[config.mk]
export PLATFORM = asap7
export DESIGN_NAME = sensor_mem_ctl
export DESIGN_NICKNAME = d
export VERILOG_FILES = /design/src/rtl/sensor_mem_ctl.sv
export SDC_FILE = /design/constraint.sdc
export NUM_CORES = 2
export LEC_CHECK = 0
export ABC_CLOCK_PERIOD_IN_PS = 370
export BUFFER_PORTS_ARGS = -buffer_cell BUFx4_ASAP7_75t_R
export CAP_MARGIN = 10
export CORE_UTILIZATION = 32
export CORNER = TC
export DETAILED_ROUTE_END_ITERATION = 12
export GPL_ROUTABILITY_DRIVEN = 1
export SLEW_MARGIN = 20
export SYNTH_ARGS = -nofsm -noshare
export SYNTH_HDL_FRONTEND = slang
export SYNTH_SLANG_ARGS = --single-unit
[constraint.sdc]
# times in ps, capacitances in fF
create_clock -name clk -period 370 [get_ports clk]
set_clock_uncertainty 15 [all_clocks]
set_input_delay 0 -clock clk [delete_from_list [all_inputs] [get_ports clk]]
set_output_delay 0 -clock clk [all_outputs]
set_load 2 [all_outputs]
[src/rtl/sensor_mem_ctl.sv]
// Single-port synchronous sample/config memory with a sequential zero-fill engine,
// 1- or 2-cycle read latency with a read-valid pulse, and a sticky illegal-access flag.
module sensor_mem_ctl #(
  parameter int DATA_W   = 8,
  parameter int ADDR_W   = 8,
  parameter int DEPTH    = 256,
  parameter int READ_LAT = 1
) (
  input  logic              clk,
  input  logic              rst_n,
  input  logic              clr_req,
  input  logic [ADDR_W-1:0] addr,
  input  logic [DATA_W-1:0] data_in,
  input  logic              write,
  input  logic              read,
  input  logic              err_clr,
  output logic [DATA_W-1:0] data_out,
  output logic              rd_valid,
  output logic              busy,
  output logic              err,
  output logic              dbg_state
);

  typedef enum logic {
    ST_CLEAR = 1'b0,
    ST_IDLE  = 1'b1
  } state_t;

  localparam logic [ADDR_W:0]   DEPTH_EXT = (ADDR_W + 1)'(DEPTH);
  localparam logic [ADDR_W-1:0] LAST_PTR  = ADDR_W'(DEPTH - 1);

  state_t            r_state;
  logic [ADDR_W-1:0] r_clr_ptr;
  logic              r_busy;
  logic              r_err;
  logic [DATA_W-1:0] r_data_out;
  logic              r_rd_valid;
  logic [DATA_W-1:0] r_mem [DEPTH];

  logic              w_clearing;
  logic              w_in_range;
  logic              w_acc_ok;
  logic              w_rd_acc;
  logic              w_wr_acc;
  logic              w_err_set;
  logic              w_mem_we;
  logic [ADDR_W-1:0] w_mem_addr;
  logic [DATA_W-1:0] w_mem_wdata;
  logic [DATA_W-1:0] w_rd_data;

  // Read and write share one address port, so a simultaneous read+write always
  // targets the same word; the array read below happens before the write lands
  // (read-first), which gives the old contents back.
  assign w_clearing  = (r_state == ST_CLEAR);
  assign w_in_range  = ({1'b0, addr} < DEPTH_EXT);
  assign w_acc_ok    = (r_state == ST_IDLE) && !clr_req;
  assign w_rd_acc    = w_acc_ok && read;
  assign w_wr_acc    = w_acc_ok && write && w_in_range;
  assign w_err_set   = (w_clearing && (read || write)) ||
                       (w_acc_ok && (read || write) && !w_in_range);
  assign w_mem_we    = w_clearing || w_wr_acc;
  assign w_mem_addr  = w_clearing ? r_clr_ptr : addr;
  assign w_mem_wdata = w_clearing ? '0 : data_in;
  assign w_rd_data   = w_in_range ? r_mem[addr] : '0;

  // Array has no reset; the clear engine is what zeroes it.
  always_ff @(posedge clk) begin
    if (w_mem_we) r_mem[w_mem_addr] <= w_mem_wdata;
  end

  always_ff @(posedge clk or negedge rst_n) begin
    if (!rst_n) begin
      r_state   <= ST_CLEAR;
      r_clr_ptr <= '0;
      r_busy    <= 1'b1;
      r_err     <= 1'b0;
    end else begin
      case (r_state)
        ST_CLEAR: begin
          if (r_clr_ptr == LAST_PTR) begin
            r_state <= ST_IDLE;
            r_busy  <= 1'b0;
          end
          r_clr_ptr <= r_clr_ptr + 1'b1;
        end
        default: begin
          if (clr_req) begin
            r_state   <= ST_CLEAR;
            r_clr_ptr <= '0;
            r_busy    <= 1'b1;
          end
        end
      endcase
      if (w_err_set)    r_err <= 1'b1;
      else if (err_clr) r_err <= 1'b0;
    end
  end

  generate
    if (READ_LAT == 2) begin : g_lat2
      logic              r_p1_valid;
      logic [DATA_W-1:0] r_p1_data;
      always_ff @(posedge clk or negedge rst_n) begin
        if (!rst_n) begin
          r_p1_valid <= 1'b0;
          r_p1_data  <= '0;
          r_rd_valid <= 1'b0;
          r_data_out <= '0;
        end else begin
          r_p1_valid <= w_rd_acc;
          if (w_rd_acc) r_p1_data <= w_rd_data;
          r_rd_valid <= r_p1_valid;
          if (r_p1_valid) r_data_out <= r_p1_data;
        end
      end
    end else begin : g_lat1
      always_ff @(posedge clk or negedge rst_n) begin
        if (!rst_n) begin
          r_rd_valid <= 1'b0;
          r_data_out <= '0;
        end else begin
          r_rd_valid <= w_rd_acc;
          if (w_rd_acc) r_data_out <= w_rd_data;
        end
      end
    end
  endgenerate

  assign data_out  = r_data_out;
  assign rd_valid  = r_rd_valid;
  assign busy      = r_busy;
  assign err       = r_err;
  assign dbg_state = r_state;

endmodule

==> flow_metrics.tcl <==
set metrics [dict create \
    cts_buffers 117 \
    fin_ws_ps -33.34 \
    fin_util_pct 36.47 \
    crit_path_end_kind "register" \
    nets 11290 \
    rrSetupSlack_ps -33 \
    ys_seq_elements 2068 \
    min_from "data_in[5]" \
    drive_gt1_share_pct 35.30 \
    synth_flop_cell "DFFHQNx1" \
    insertion_delay_ps 129 \
    whs_endpoint "r_mem[152][5]$_DFFE_PP_" \
    die-height_um 68.42 \
    period_needed_ps 403.3 \
    gp_congestion 0.6003 \
    htreeDepth 3 \
    cpPeakStageDelay_ps 67 \
    multi_input_area_um2 727.1 \
    cp_common_cell "BUFx6f" \
    grt_setup_unrepaired "true" \
    grtUsagem3_pct 18.88 \
    synth-compound-area-share_pct 27.50 \
    final.setup.tns_ps -25153 \
    cellLeakagePower_nw 1764 \
    track_usage_pct 9.505 \
    tightestPinTransition_ps 234.5 \
    synth.largest_area_cell "DFFHQNx1" \
    syn-cell-area_um2 1412 \
    routed_wl_um 39570 \
    synthTopCellsByArea "DFFHQNx1, AO21x1, NOR2x1, NAND2x1, OA21x2" \
    overflow 0 \
    first_pass_iters 4 \
    outcome "finished with violations" \
    path_class "reg2reg" \
    synth_comb_area_leader "compound AO/OA/AOI/OAI gates" \
    regArea_um2 604.8 \
    row_count 245 \
    grt_pass1_wl_um 54690 \
    grtUsagem4_pct 2.304 \
    io_pins 34 \
    worst_setup_path_start_kind "register" \
    finalSetupViolCount 1904 \
    ys_seq_area_share_pct 42.85 \
    cts_tree "done" \
    path_cells "INVx2 > BUFx6f > AND2x4 > AO21x2 > NAND2x2 > OR2x2 > BUFx6f > NOR2x1 > BUFx6f > NOR2x1 > AO21x1" \
    peakVddDrop_mv 5.966 \
    yosysMostFrequentCell "DFFHQNx1" \
    fp.coreArea_um2 4390 \
    ant_nets 0 \
    arrival_ps 494 \
    synthAdderAreaFrac_pct 0 \
    r2r-end "r_mem[69][5]$_DFFE_PP_" \
    yosys_warnings 1 \
    slew_headroom_pct 26.73 \
    io_buffers 33 \
    hold_viol_final 0 \
    cp_slowest_cell "DFFASRHQNx1" \
    grt-busiest-layer "M2" \
    dp_hpwl_um 26690 \
    holdCritPathClass "in2reg" \
    die-area_um2 4681 \
    drc_errors 0 \
    reg2regPathDepth 11 \
    max_freq_mhz 2479 \
    nFillCells 19860 \
    initial_utilization_pct 32.15 \
    via_per_inst 8.336 \
    async_flop_share_pct 0.9671 \
    yosys.area.top_type_share_pct 42.31 \
    drtIter0Drc 2360 \
    grt_max_degree 43 \
    min_period_over_period_pct 109.0 \
    m2_usage_pct 23.93 \
    crit_required_ps 461 \
    wl_per_cell_um 3.270 \
    synth_simple_gate_area_share_pct 22.73 \
    synth_common_cells "DFFHQNx1, AO21x1, NOR2x1" \
    slew_viol_final 0 \
    clock-sinks 2068 \
    clockRootBuffer "BUFx16f" \
    violations "negative setup slack" \
    hold_path_depth 8 \
    clockBufferDepth 4 \
    powerDensity_nw_per_um2 8564 \
    syn_area_per_cell_um2 0.1310 \
    first_global_vias 83130 \
    critical_path.max_fanout 16 \
    worstReg2RegStart "dbg_state$_DFF_PN0_" \
    n_antenna_cell 0 \
    area_growth_pct 13.44 \
    syn_inst 10780 \
    maxCapViolations 0 \
    cts.reportedPaths.clkPinSlew_ps 18 \
    num_vias 100900 \
    die_w_um 68.42 \
    synth-xor-area-share_pct 0.02272 \
    synth.distinct_cells 40 \
]
per-stage QoR:
step | total power, mW | hold slack [ps] | instance area (um2) | cells | worst slack, ps
floorplan | 7.388 | -41.67 | 1420 | 10800 | -23.52
global placement | 7.641 | -5.816 | 1488 | 11630 | -66.23
detailed placement | 7.639 | -5.917 | 1488 | 11630 | -66.46
CTS | 13.74 | 1.230 | 1575 | 11980 | -24.69
global route | 13.94 | 1.409 | 1601 | 12100 | -35.38
finish | 13.71 | 6.776 | 1601 | 12100 | -33.34
kinds of logic (layout without fill, tap and decap cells):
family | after synthesis | after routing
flops | 2068 | 2068
xor+xnor | 2 | 2
other cells | 1 | 20
buf+inv | 1432 | 1980
compound gates | 3678 | 3678
simple gates | 3597 | 3616
area by class of cell:
type | instances | area share [%]
clock buffers | 186 | 3.944
clock inverters | 27 | 0.1539
inverters | 420 | 1.173
multi-input cells | 7296 | 45.41
flip-flops and latches | 2068 | 37.77
well taps | 737 | 1.342
tie cells | 20 | 0.05463
repair buffers | 1347 | 10.16
flip-flops by register name, indices dropped and copies added (netlist names):
signal / flops
r_clr_ptr: 8
err: 1
data_out: 8
busy: 1
dbg_state: 1
r_mem: 2048
rd_valid: 1
placed cells by master (no fill, tap or decap), types with 39 or more instances in the layout:
| cell | n |
|---|---|
| BUFx10 | 39 |
| AOI211x1 | 171 |
| BUFx3 | 546 |
| NOR2x2 | 161 |
| NAND2x2 | 52 |
| NAND2x1 | 1301 |
| OAI21x1 | 183 |
| BUFx12f | 53 |
| OR2x6 | 57 |
| BUFx2 | 124 |
| BUFx24 | 121 |
| OR2x2 | 377 |
| INVx1 | 414 |
| DFFHQNx1 | 2048 |
| OA21x2 | 793 |
| NOR2x1 | 1272 |
| BUFx6f | 569 |
| OR4x1 | 83 |
| AND2x2 | 208 |
| OA33x2 | 62 |
| AO33x2 | 60 |
| AO221x1 | 70 |
| AO21x1 | 1673 |
| OA211x2 | 580 |
power breakdown:
group | switching, mW | total (mW) | leakage [nW] | internal [mW]
logic | 0.478 | 0.860 | 1220 | 0.380
registers | 0.00118 | 6.58 | 440 | 6.58
clock network | 2.46 | 6.27 | 103 | 3.81
what timing repair did:
| item | CTS | global route |
|---|---|---|
| hold buffers | 101 | 0 |
| setup buffers | 26 | 73 |
| hold endpoints to repair | 2074 | 0 |
| pin swaps | 17 | 45 |
| gates cloned | 13 | 48 |
| setup endpoints to repair | 1893 | 1964 |
| gates resized for setup | 198 | 284 |
critical path, delay by kind of cell (launching register included):
family,cells,cell delay (ps)
buffers and inverters,4,94
and+or+nand+nor,5,120
AOI/OAI and AO/OA,2,57
DFF,1,67
worst max path at each step:
| stage | start | end | depth (start not counted) |
|---|---|---|---|
| floorplan | dbg_state$_DFF_PN0_ | r_mem[21][5]$_DFFE_PP_ | 10 |
| global placement | addr[0] | data_out[3]$_DFFE_PN0P_ | 12 |
| detailed placement | addr[0] | data_out[3]$_DFFE_PN0P_ | 12 |
| CTS | dbg_state$_DFF_PN0_ | r_mem[111][6]$_DFFE_PP_ | 10 |
| global route | dbg_state$_DFF_PN0_ | r_mem[183][3]$_DFFE_PP_ | 12 |
| finish | dbg_state$_DFF_PN0_ | r_mem[69][5]$_DFFE_PP_ | 11 |
routing by layer:
layer	vias to the layer above	routed length [um]
M1	37270	-
M2	57780	16200
M3	5468	18670
M4	356	4117
M5	10	548
M6	2	7
M7	-	20
Power figures use the tool's default switching activity.
